[src/rtl/xnor_share_arbiter.sv]
// Round-robin arbiter that time-shares one external WIDTH-bit XNOR gate among
// NREQ requesters and returns registered results over a valid/ready channel.
module xnor_share_arbiter #(
  parameter int WIDTH = 5,
  parameter int NREQ  = 4,
  parameter int IDW   = 2,
  parameter int CNTW  = 16
) (
  input  logic                  clk,
  input  logic                  rst,
  input  logic [NREQ-1:0]       req_valid,
  output logic [NREQ-1:0]       req_ready,
  input  logic [NREQ*WIDTH-1:0] req_a,
  input  logic [NREQ*WIDTH-1:0] req_b,
  output logic [WIDTH-1:0]      gate_a,
  output logic [WIDTH-1:0]      gate_b,
  input  logic [WIDTH-1:0]      gate_z,
  output logic                  rsp_valid,
  input  logic                  rsp_ready,
  output logic [IDW-1:0]        rsp_id,
  output logic [WIDTH-1:0]      rsp_z,
  output logic                  busy,
  output logic [CNTW-1:0]       op_count,
  output logic [1:0]            dbg_state
);

  // Handshakes: a transfer happens on a rising edge where valid and ready are
  // both high; valid holds (with stable payload) until that edge.
  typedef enum logic [1:0] {S_IDLE = 2'd0, S_EXEC = 2'd1, S_RESP = 2'd2} state_t;

  state_t          r_state;
  logic [IDW-1:0]  r_ptr;
  logic [WIDTH-1:0] r_op_a;
  logic [WIDTH-1:0] r_op_b;
  logic            r_rsp_valid;
  logic [IDW-1:0]  r_rsp_id;
  logic [WIDTH-1:0] r_rsp_z;
  logic [CNTW-1:0] r_op_count;

  logic            w_found;
  logic [IDW-1:0]  w_grant;
  logic [IDW-1:0]  w_idx;
  logic [NREQ-1:0] w_ready;

  function automatic logic [IDW-1:0] wrap_add(input logic [IDW-1:0] p, input int k);
    int s;
    s = (int'(p) + k) % NREQ;
    return IDW'(s);
  endfunction

  // First valid requester at or after ptr, wrapping modulo NREQ.
  always_comb begin
    w_found = 1'b0;
    w_grant = '0;
    w_idx   = '0;
    for (int k = 0; k < NREQ; k++) begin
      w_idx = wrap_add(r_ptr, k);
      if (!w_found && req_valid[w_idx]) begin
        w_found = 1'b1;
        w_grant = w_idx;
      end
    end
  end

  always_comb begin
    w_ready = '0;
    if (!rst && r_state == S_IDLE && w_found) w_ready[w_grant] = 1'b1;
  end

  always_ff @(posedge clk) begin
    if (rst) begin
      r_state     <= S_IDLE;
      r_ptr       <= '0;
      r_op_a      <= '0;
      r_op_b      <= '0;
      r_rsp_valid <= 1'b0;
      r_rsp_id    <= '0;
      r_rsp_z     <= '0;
      r_op_count  <= '0;
    end else begin
      case (r_state)
        S_IDLE: begin
          if (w_found) begin
            r_op_a   <= req_a[int'(w_grant)*WIDTH +: WIDTH];
            r_op_b   <= req_b[int'(w_grant)*WIDTH +: WIDTH];
            r_rsp_id <= w_grant;
            r_state  <= S_EXEC;
          end
        end
        S_EXEC: begin
          r_rsp_z     <= gate_z;
          r_rsp_valid <= 1'b1;
          r_state     <= S_RESP;
        end
        S_RESP: begin
          // ptr advances only here so a stalled response cannot skip anyone.
          if (rsp_ready) begin
            r_rsp_valid <= 1'b0;
            r_op_count  <= r_op_count + CNTW'(1);
            r_ptr       <= wrap_add(r_rsp_id, 1);
            r_state     <= S_IDLE;
          end
        end
        default: r_state <= S_IDLE;
      endcase
    end
  end

  assign req_ready = w_ready;
  assign gate_a    = r_op_a;
  assign gate_b    = r_op_b;
  assign rsp_valid = r_rsp_valid;
  assign rsp_id    = r_rsp_id;
  assign rsp_z     = r_rsp_z;
  assign busy      = (r_state != S_IDLE);
  assign op_count  = r_op_count;
  assign dbg_state = r_state;

endmodule

[config.mk]
export PLATFORM = asap7
export DESIGN_NAME = xnor_share_arbiter
export DESIGN_NICKNAME = d
export VERILOG_FILES = /design/src/rtl/xnor_share_arbiter.sv
export SDC_FILE = /design/constraint.sdc
export NUM_CORES = 1
export LEC_CHECK = 0
export BUFFER_PORTS_ARGS = -buffer_cell BUFx4_ASAP7_75t_R
export CAP_MARGIN = 10
export CORE_MARGIN = 1.5
export CORE_UTILIZATION = 54
export CORNER = TC
export CTS_BUF_LIST = BUFx4_ASAP7_75t_R
export CTS_CLUSTER_DIAMETER = 10
export CTS_CLUSTER_SIZE = 25
export DETAILED_ROUTE_END_ITERATION = 10
export HOLD_SLACK_MARGIN = 5.0
export PLACE_DENSITY = 0.8
export SYNTH_ARGS = -nofsm -noshare
export SYNTH_HDL_FRONTEND = slang
export SYNTH_SLANG_ARGS = --single-unit
[constraint.sdc]
# times in ps, capacitances in fF
create_clock -name clk -period 420 [get_ports clk]
set_input_delay 126 -clock clk [delete_from_list [all_inputs] [get_ports clk]]
set_output_delay 126 -clock clk [all_outputs]
set_load 1 [all_outputs]
==> results of run 1 <==
==> critical path, cell delays in order <==
cell and delay [ps]:
BUFx4 26, BUFx6f 25, OR4x1 44, AND3x2 24
AND3x1 16, BUFx4 25
==> state kept, by name, indices dropped and copies added, names as in the netlist <==
name / flops
dbg_state: 2
gate_a: 5
rsp_id: 2
rsp_z: 5
op_count: 16
gate_b: 5
r_ptr: 2
rsp_valid: 1
==> per-layer routing <==
| layer | up-vias | wire [um] |
|---|---|---|
| M3 | 258 | 412 |
| M5 | 0 | 58 |
| M4 | 63 | 89 |
| M7 | - | 0 |
| M6 | 0 | 0 |
| M1 | 1310 | - |
| M2 | 1709 | 358 |
==> power by group through the flow <==
stage / logic (mW) / clock network (mW) / registers, mW
5_1_grt: 0.113 / 0.0628 / 0.126
4_1_cts: 0.108 / 0.0589 / 0.125
6_report: 0.108 / 0.0591 / 0.125
3_3_place_gp: 0.107 / 0 / 0.129
2_1_floorplan: 0.0698 / 0 / 0.129
3_5_place_dp: 0.108 / 0 / 0.130
==> area by class of cell <==
type	count	area [um2]	share of cell area, %
tap	60	1.750	3.427
clock inverter	2	0.1312	0.2570
clock buffer	5	0.5103	0.9994
sequential	38	11.10	21.73
multi-input combinational	203	24.17	47.34
inverter	44	1.983	3.883
timing repair buffer	114	11.42	22.36
==> final timing paths <==
kind	start	end	slack (ps)	cells after the start
max reg2reg	op_count[2]	op_count[12]	103	5
max	req_valid[3]	req_ready[3]	4	6
min	rsp_valid	rsp_valid	70	2
min reg2reg	rsp_valid	rsp_valid	70	2
==> Yosys cell counts <==
| library cell | instances |
|---|---|
| AND2x2 | 17 |
| AND2x4 | 2 |
| AND3x1 | 26 |
| AND3x2 | 2 |
| AND4x1 | 1 |
| AO211x2 | 1 |
| AO21x1 | 8 |
| AO221x1 | 10 |
| AO31x2 | 1 |
| AOI211x1 | 1 |
| AOI21x1 | 12 |
| BUFx2 | 23 |
| BUFx6f | 1 |
| DFFHQNx1 | 38 |
| INVx1 | 43 |
| INVx2 | 1 |
| NAND2x1 | 10 |
| NOR2x1 | 4 |
| NOR3x1 | 1 |
| OA211x2 | 29 |
| OA21x2 | 2 |
| OA31x2 | 20 |
| OAI21x1 | 4 |
| OR2x2 | 4 |
| OR3x1 | 12 |
| OR4x1 | 26 |
| OR5x1 | 2 |
| OR5x2 | 1 |
| XNOR2x1 | 5 |
| XNOR2x2 | 1 |
| XOR2x2 | 1 |
==> what timing repair did <==
action,4_1_cts,5_1_grt
setup endpoints to repair,4,4
setup buffers,0,0
resized for setup,3,6
pin swaps,2,4
==> per-stage QoR <==
stage / cell area (um2) / hold slack (ps)
2_1_floorplan: 38.83 / 67.06
3_3_place_gp: 50.13 / 69.38
3_5_place_dp: 50.13 / 70.07
4_1_cts: 50.91 / 69.99
5_1_grt: 51.06 / 71.94
6_report: 51.06 / 70.29
==> layout by cell type (no fill, tap or decap) <==
cell type  count
BUFx4         96
INVx1         41
DFFHQNx1      37
OA211x2       29
OR4x1         26
AND3x1        24
BUFx3         21
OA31x2        20
AND2x2        16
OR3x1         12
AOI21x1       12
NAND2x1       10
AO221x1       10
AO21x1         8
XNOR2x1        5
NOR2x1         4
OR2x2          4
OAI21x1        4
INVx2          3
AND2x4         3
AND3x2         3
INVx3          2
OA21x2         2
OR5x1          2
BUFx6f         2
AND3x4         1
NOR3x1         1
AO211x2        1
AND4x1         1
AOI211x1       1
XOR2x2         1
AO31x2         1
XNOR2x2        1
OR5x2          1
DFFHQNx2       1
==> logic make-up after synthesis <==
group / synth area share (%)
compound gates: 32.52
xor+xnor: 3.079
buf+inv: 9.688
flops: 28.54
simple gates: 26.17
==> flow_summary.ini, run 1 <==
[placement]
place_hpwl_um = 744
portBuffers = 92
gp_congestion = 0.5344
dp_cells = 459
place_ws_ps = -5.556

[global_route]
use_m2_pct = 19.17
grt_max_degree = 36
gr-usage-all-layers_pct = 8.166
grt.overflow.total = 0
grt_use_m4_pct = 2.241
m3_usage_pct = 14.85
grt_pass1_vias = 2969
grt_pass1_wl_um = 1433
grt_most_used_layer = M2

[detailed_routing]
vias = 3340
post_drt_via_cell_ratio = 7.167
post-route-drc-count = 0
firstDrtPassIters = 4
initialDrtViolationCount = 139
drt_wl_total_um = 919
ant_nets = 0
wl_per_cell_um = 1.972

[final_layout]
nets = 458
area_delta_synth_final_pct = 31.50
drive_gt1_share_pct = 51.23
diodes = 0
final_core_util_pct = 74.83
nFillCells = 373
final_cell_count_no_fill = 466

[critical_path]
crit_fanout = 12
crit_required_ps = 294
crit_path_end_kind = output pin
cp.arrival_ps = 290
start_kind = input port
worstSetupPathType = in -> out

[power]
combPwrFrac_pct = 37.0
power.total_uw = 292.5
p_sw_share_pct = 30.33
p_per_area_nw_per_um2 = 5729
sequentialPowerShare_pct = 42.8
leakage_nw = 47.30
clock_power_share_pct = 20.2
ir_drop_uv = 1573
intPower_uw = 203.8
switchingPower_uw = 88.71

[cts]
clockRootBuffer = BUFx4
cts.clk_slew.worst_paths_ps = 23
clk_path_buf_depth = 2
holdBufCountCts = 0
cts_buffers = 5
htreeDepth = 2
clock_sinks = 38
tritoncts = done
clk_latency_ps = 56

[synth]
netlist_instances = 309
seq_area_frac_synth_pct = 28.54
synthDistinctLibCells = 31
synth-seq-cells = 38
netlist.area_leader.share_pct = 28.54
synth_nets = 361
synth.area.top_cells = DFFHQNx1 (29%), OA31x2 (11%), OA211x2 (8.7%), OR4x1 (6.8%), AND3x1 (5.9%)
synth_top_area_cell = DFFHQNx1
synth_warnings = 1
avgSynthCellArea_um2 = 0.1257
netlist_area_um2 = 38.83

[outcome]
status = completed

[sta]
max_freq_ghz = 2.403
setup_violations = 0
fin_crit_sh_pct = 99.06
slew_headroom_pct = 68.52
clock_skew_ps = 3.831
hold_viol = 0
rsz0062_at_grt = yes
worst_slew_pin_slew_ps = 100.7
maxSlewViolCount = 0
setup_slack_ps = 3.931
fin_crit_ps = 416.1
fin_tns_setup_ps = 0

[floorplanning]
die_area_um2 = 131.8
die_w_um = 11.48
core_um2 = 68.23
ios = 93
start_util_pct = 56.90
rows = 30
die_h_um = 11.48

[run]
maxCapViolations = 0

[min_path]
hp-class = reg -> reg
Power figures use the tool's default switching activity.
==> inputs of run 2 (changes only) <==
--- a/config.mk
+++ b/config.mk
@@ -8,14 +8,15 @@
 export BUFFER_PORTS_ARGS = -buffer_cell BUFx4_ASAP7_75t_R
 export CAP_MARGIN = 10
 export CORE_MARGIN = 1.5
-export CORE_UTILIZATION = 54
+export CORE_UTILIZATION = 49
 export CORNER = TC
 export CTS_BUF_LIST = BUFx4_ASAP7_75t_R
 export CTS_CLUSTER_DIAMETER = 10
 export CTS_CLUSTER_SIZE = 25
 export DETAILED_ROUTE_END_ITERATION = 10
 export HOLD_SLACK_MARGIN = 5.0
-export PLACE_DENSITY = 0.8
+export PLACE_DENSITY = 0.76
+export SETUP_SLACK_MARGIN = 10.0
 export SYNTH_ARGS = -nofsm -noshare
 export SYNTH_HDL_FRONTEND = slang
 export SYNTH_SLANG_ARGS = --single-unit
==> constraint.sdc (replaced) <==
# times in ps, capacitances in fF
create_clock -name clk -period 360 [get_ports clk]
set_input_delay 108 -clock clk [delete_from_list [all_inputs] [get_ports clk]]
set_output_delay 108 -clock clk [all_outputs]
set_load 1 [all_outputs]
==> run 2 against run 1 <==
Compared with the run above: the run now ends with setup timing unresolved; total power increased by 17%; via count decreased by 1.9%; largest cell class unchanged; non-clock buffer count increased by 10; sequential power increased by 17%; core utilization decreased by 6.7 points; count of clock-buffer cells in the layout unchanged; sequential share of layout area decreased by 0.46 points; critical path depth decreased by 1; critical path type is now reg -> out.
==> flow_summary.ini, run 2 (synthesis gave the netlist of run 1 again) <==
[cts]
tritoncts = done
clockRootBuffer = BUFx4
cts_buffers = 5
clk_latency_ps = 56
clock_sinks = 38
clk_path_buf_depth = 2
htreeDepth = 2
cts.clk_slew.worst_paths_ps = 22

[outcome]
status = complete, but fails checks
violations = setup timing

[sta]
max_freq_ghz = 2.580
fin_crit_sh_pct = 107.7
setup_violations = 4
maxSlewViolCount = 0
worst_slew_pin_slew_ps = 63.13
fin_tns_setup_ps = -98.42
slew_headroom_pct = 80.27
clock_skew_ps = 3.606
setup_slack_ps = -27.61
hold_viol = 0
holdWs_ps = 70.71
fin_crit_ps = 387.6
rsz0062_at_grt = yes

[floorplanning]
core_um2 = 76.52
die_area_um2 = 141.6
die_h_um = 11.90
ios = 93
start_util_pct = 50.74
rows = 32
die_w_um = 11.90

[global_route]
grt_max_degree = 34
grt.overflow.total = 0
grt_pass1_wl_um = 1438
grt_pass1_vias = 3112
gr-usage-all-layers_pct = 7.882

[final_layout]
nets = 468
mostFrequentLayoutCell = BUFx4
final_core_util_pct = 68.08
diodes = 0
largest_reg_flops = 16
final_cell_count_no_fill = 480
area_delta_synth_final_pct = 34.17
drive_gt1_share_pct = 51.68
fin_area_um2 = 52.09
final_cell_mix = BUFx4 (94), INVx1 (43), DFFHQNx1 (38), OA211x2 (29), BUFx3 (29)

[detailed_routing]
wl_per_cell_um = 1.908
post-route-drc-count = 0
initialDrtViolationCount = 90
vias = 3278
post_drt_via_cell_ratio = 6.829
ant_nets = 0
drt_wl_total_um = 916
firstDrtPassIters = 4

[critical_path]
cp_slowest_cell = DFFHQNx1
crit_path_end_kind = output pin
r2r_end = op_count[7]
rrSetupSlack_ps = 60
crit_end = req_ready[2]
r2r_start = op_count[2]
worstPathCellList = INVx1, AND3x1, AO211x2, AND3x1, BUFx4
crit_path_start = r_ptr[1]
crit_fanout = 5
start_kind = flop
crit_top_cell = AND3x1
crit_required_ps = 252
max_stage_delay_ps = 67
cp.arrival_ps = 280
r2r_cells = 6
worstSetupPathType = reg -> out

[placement]
dp_cells = 469
gp_congestion = 0.5550
portBuffers = 92
place_hpwl_um = 746.7
place_area_um2 = 51.00

[min_path]
hp-start = rsp_valid
hp-class = reg -> reg

[power]
leakage_nw = 48.87
p_per_area_nw_per_um2 = 6595
ir_drop_uv = 2020

[run]
maxCapViolations = 0
run 2: cell types whose count changed in the layout (fill, tap and decap cells not counted), moves of 2 or more:
cell and delta:
BUFx4f +3, INVx1 +2, BUFx4 -2, INVx3 -2, AND3x1 +2, BUFx3 +8
run 2: per-layer routing:
metal	wire (um)	GRT usage, %	part of all wire, %
M2	365	18.17	40
M3	403	14.30	44
M4	74	2.302	8.1
M5	71	3.942	7.8
M6	0	0	0
M7	0	0	0
run 2: area by class of cell:
| cell class | count | area [um2] |
|---|---|---|
| clock inverter | 2 | 0.1166 |
| inverter | 44 | 1.939 |
| sequential | 38 | 11.08 |
| fill | 448 | 24.42 |
| timing repair buffer | 124 | 12.41 |
| tap | 64 | 1.866 |
| clock buffer | 5 | 0.5103 |
| multi-input combinational | 203 | 24.17 |
run 2: worst min path at each step:
stage                             end  slack [ps]  depth (start not counted)
after floorplan           op_count[3]          67                          2
after global placement    op_count[3]          69                          2
after detailed placement    rsp_valid          71                          2
after CTS                 op_count[3]          71                          2
after global routing        rsp_valid          72                          2
final                       rsp_valid          71                          2
run 2: power breakdown:
part | internal (mW) | total [mW] | leakage [nW] | switching, mW
Clock | 0.0266 | 0.0670 | 0.699 | 0.0403
Combinational | 0.0749 | 0.131 | 39.7 | 0.0559
Sequential | 0.139 | 0.146 | 8.48 | 0.00679
run 2: stage by stage:
stage | power, mW | setup slack, ps
after floorplan | 0.2336 | 7.038
after global placement | 0.2793 | -16.80
after detailed placement | 0.2802 | -20.26
after CTS | 0.3446 | -27.14
after global routing | 0.3543 | -36.20
final | 0.3435 | -27.61
run 2: worst max-delay path, delay by kind of cell, from the launching register on:
family                 cells  cell delay, ps
AND/OR/NAND/NOR            2              67
flip-flops                 1              67
buffers and inverters      2              58
AO/OA/AOI/OAI              1              31
run 2: repair_timing:
action / in CTS / in global routing
gates resized for setup: 5 / 0
pin swaps: 6 / 0
setup endpoints to repair: 4 / 4
cloned: 0 / 0
hold buffers: 0 / 0
setup buffers: 4 / 0
==> inputs of run 3 (changes only) <==
--- a/config.mk
+++ b/config.mk
@@ -7,8 +7,10 @@
 export LEC_CHECK = 0
 export BUFFER_PORTS_ARGS = -buffer_cell BUFx4_ASAP7_75t_R
 export CAP_MARGIN = 10
+export CELL_PAD_IN_SITES_DETAIL_PLACEMENT = 0
+export CELL_PAD_IN_SITES_GLOBAL_PLACEMENT = 2
 export CORE_MARGIN = 1.5
-export CORE_UTILIZATION = 49
+export CORE_UTILIZATION = 30
 export CORNER = TC
 export CTS_BUF_LIST = BUFx4_ASAP7_75t_R
 export CTS_CLUSTER_DIAMETER = 10
==> run 3 against run 2 <==
Compared with the run above: the flow still finishes with violations (setup timing); total power increased by 0.14%; critical path depth unchanged; flip-flop and latch count unchanged; fmax decreased by 0.37%; largest cell class unchanged; highest routed layer unchanged.
==> flow_summary.ini, run 3 (synthesis gave the netlist of run 1 again) <==
[global_route]
grt_pass1_wl_um = 1563
grt_pass1_vias = 3103
grt.overflow.total = 0
grt_max_degree = 36
gr-usage-all-layers_pct = 5.833

[sta]
setup_violations = 4
fin_crit_sh_pct = 108.1
fin_crit_ps = 389.0
worst_slew_pin_slew_ps = 95.70
fin_tns_setup_ps = -110.6
hold_viol = 0
maxSlewViolCount = 0
max_freq_ghz = 2.570
clock_skew_ps = 2.532
setup_slack_ps = -29.04
rsz0062_at_grt = yes
slew_headroom_pct = 70.09

[final_layout]
nets = 464
largest_reg_flops = 16
mostFrequentLayoutCell = BUFx4
final_cell_mix = BUFx4 (94), INVx1 (42), DFFHQNx1 (37), OA211x2 (29)
fin_area_um2 = 52.25
diodes = 0
area_delta_synth_final_pct = 34.58
drive_gt1_share_pct = 51.70

[placement]
gp_congestion = 0.5541
portBuffers = 92
place_hpwl_um = 839.8
place_area_um2 = 51.32
place_ws_ps = -24.88

[critical_path]
start_kind = flop
crit_path_end_kind = output pin
crit_path_start = r_ptr[1]
worstSetupPathType = reg -> out
cp.arrival_ps = 281
crit_required_ps = 252
crit_fanout = 6
rrSetupSlack_ps = 57
r2r_cells = 6
r2r_start = dbg_state[0]
r2r_end = gate_a[1]

[min_path]
hp-class = reg -> reg
hp-start = rsp_valid
hold_end = rsp_valid
hold_depth = 2

[cts]
cts_buffers = 5
clk_latency_ps = 56
clk_path_buf_depth = 2
clockRootBuffer = BUFx4
holdBufCountCts = 0
clock_sinks = 38
htreeDepth = 2
tritoncts = done
cts.clk_slew.worst_paths_ps = 23

[power]
power.total_uw = 344.0
p_per_area_nw_per_um2 = 6583
ir_drop_uv = 2034
leakage_nw = 48.32

[detailed_routing]
wl_per_cell_um = 2.043
initialDrtViolationCount = 92
ant_nets = 0
post_drt_via_cell_ratio = 6.628
vias = 3274
drt_wl_total_um = 1009
wl_m4_um = 88
firstDrtPassIters = 4
m2Wirelength_um = 399
post-route-drc-count = 0
dr_wl_m3_um = 443

[outcome]
violations = setup timing
status = complete, but fails checks

[run]
maxCapViolations = 0

[floorplanning]
ios = 93
core_um2 = 125.5
start_util_pct = 30.93
die_area_um2 = 206.7
rows = 41
die_h_um = 14.38
die_w_um = 14.38
[run 3: final cells by class]
type	instances	area [um2]
fillers	681	73.28
multi-input cells	203	24.17
repair buffers	120	12.00
flip-flops and latches	38	11.10
well taps	82	2.391
inverters	44	1.954
clock buffers	5	0.5103
clock inverters	2	0.1312
[run 3: stage by stage]
step                      util, %  hold slack [ps]  instances
after global routing        41.63            72.38        494
after detailed placement    40.88            70.21        486
after global placement      40.88            70.06        486
final                       41.63            70.62        494
after CTS                   41.61            70.78        494
after floorplan                 -            67.06        309
[run 3: worst max-delay path by stage]
stage              endpoint  slack, ps  depth (start not counted)
6_report       req_ready[2]        -29                          5
3_5_place_dp   req_ready[1]        -25                          6
3_3_place_gp   req_ready[3]        -25                          6
2_1_floorplan  req_ready[0]          7                          5
4_1_cts        req_ready[2]        -31                          5
5_1_grt        req_ready[2]        -40                          5
[run 3: repair_timing]
| action | in CTS | in global routing |
|---|---|---|
| setup endpoints to repair | 4 | 4 |
| setup buffers | 1 | 0 |
| pin swaps | 9 | 1 |
| gates resized for setup | 8 | 1 |
[run 3: worst max-delay path, stage by stage, from the launching register on]
cell and delay (ps):
DFFHQNx2 79, INVx2 23, AND3x1 37, AO211x2 33
AND3x1 26, BUFx4 24
[run 3: layer usage]
| layer | track usage, % | part of all wire [%] |
|---|---|---|
| M5 | 3.170 | 7.7 |
| M6 | 0 | 0 |
| M2 | 12.82 | 40 |
| M4 | 2.169 | 8.7 |
| M7 | 0 | 0 |
| M3 | 10.63 | 44 |
[run 3: power by group]
group / internal [mW] / switching (mW)
clock: 0.0271 / 0.0420
combinational: 0.0731 / 0.0557
sequential: 0.139 / 0.00716
total: 0.239 / 0.105
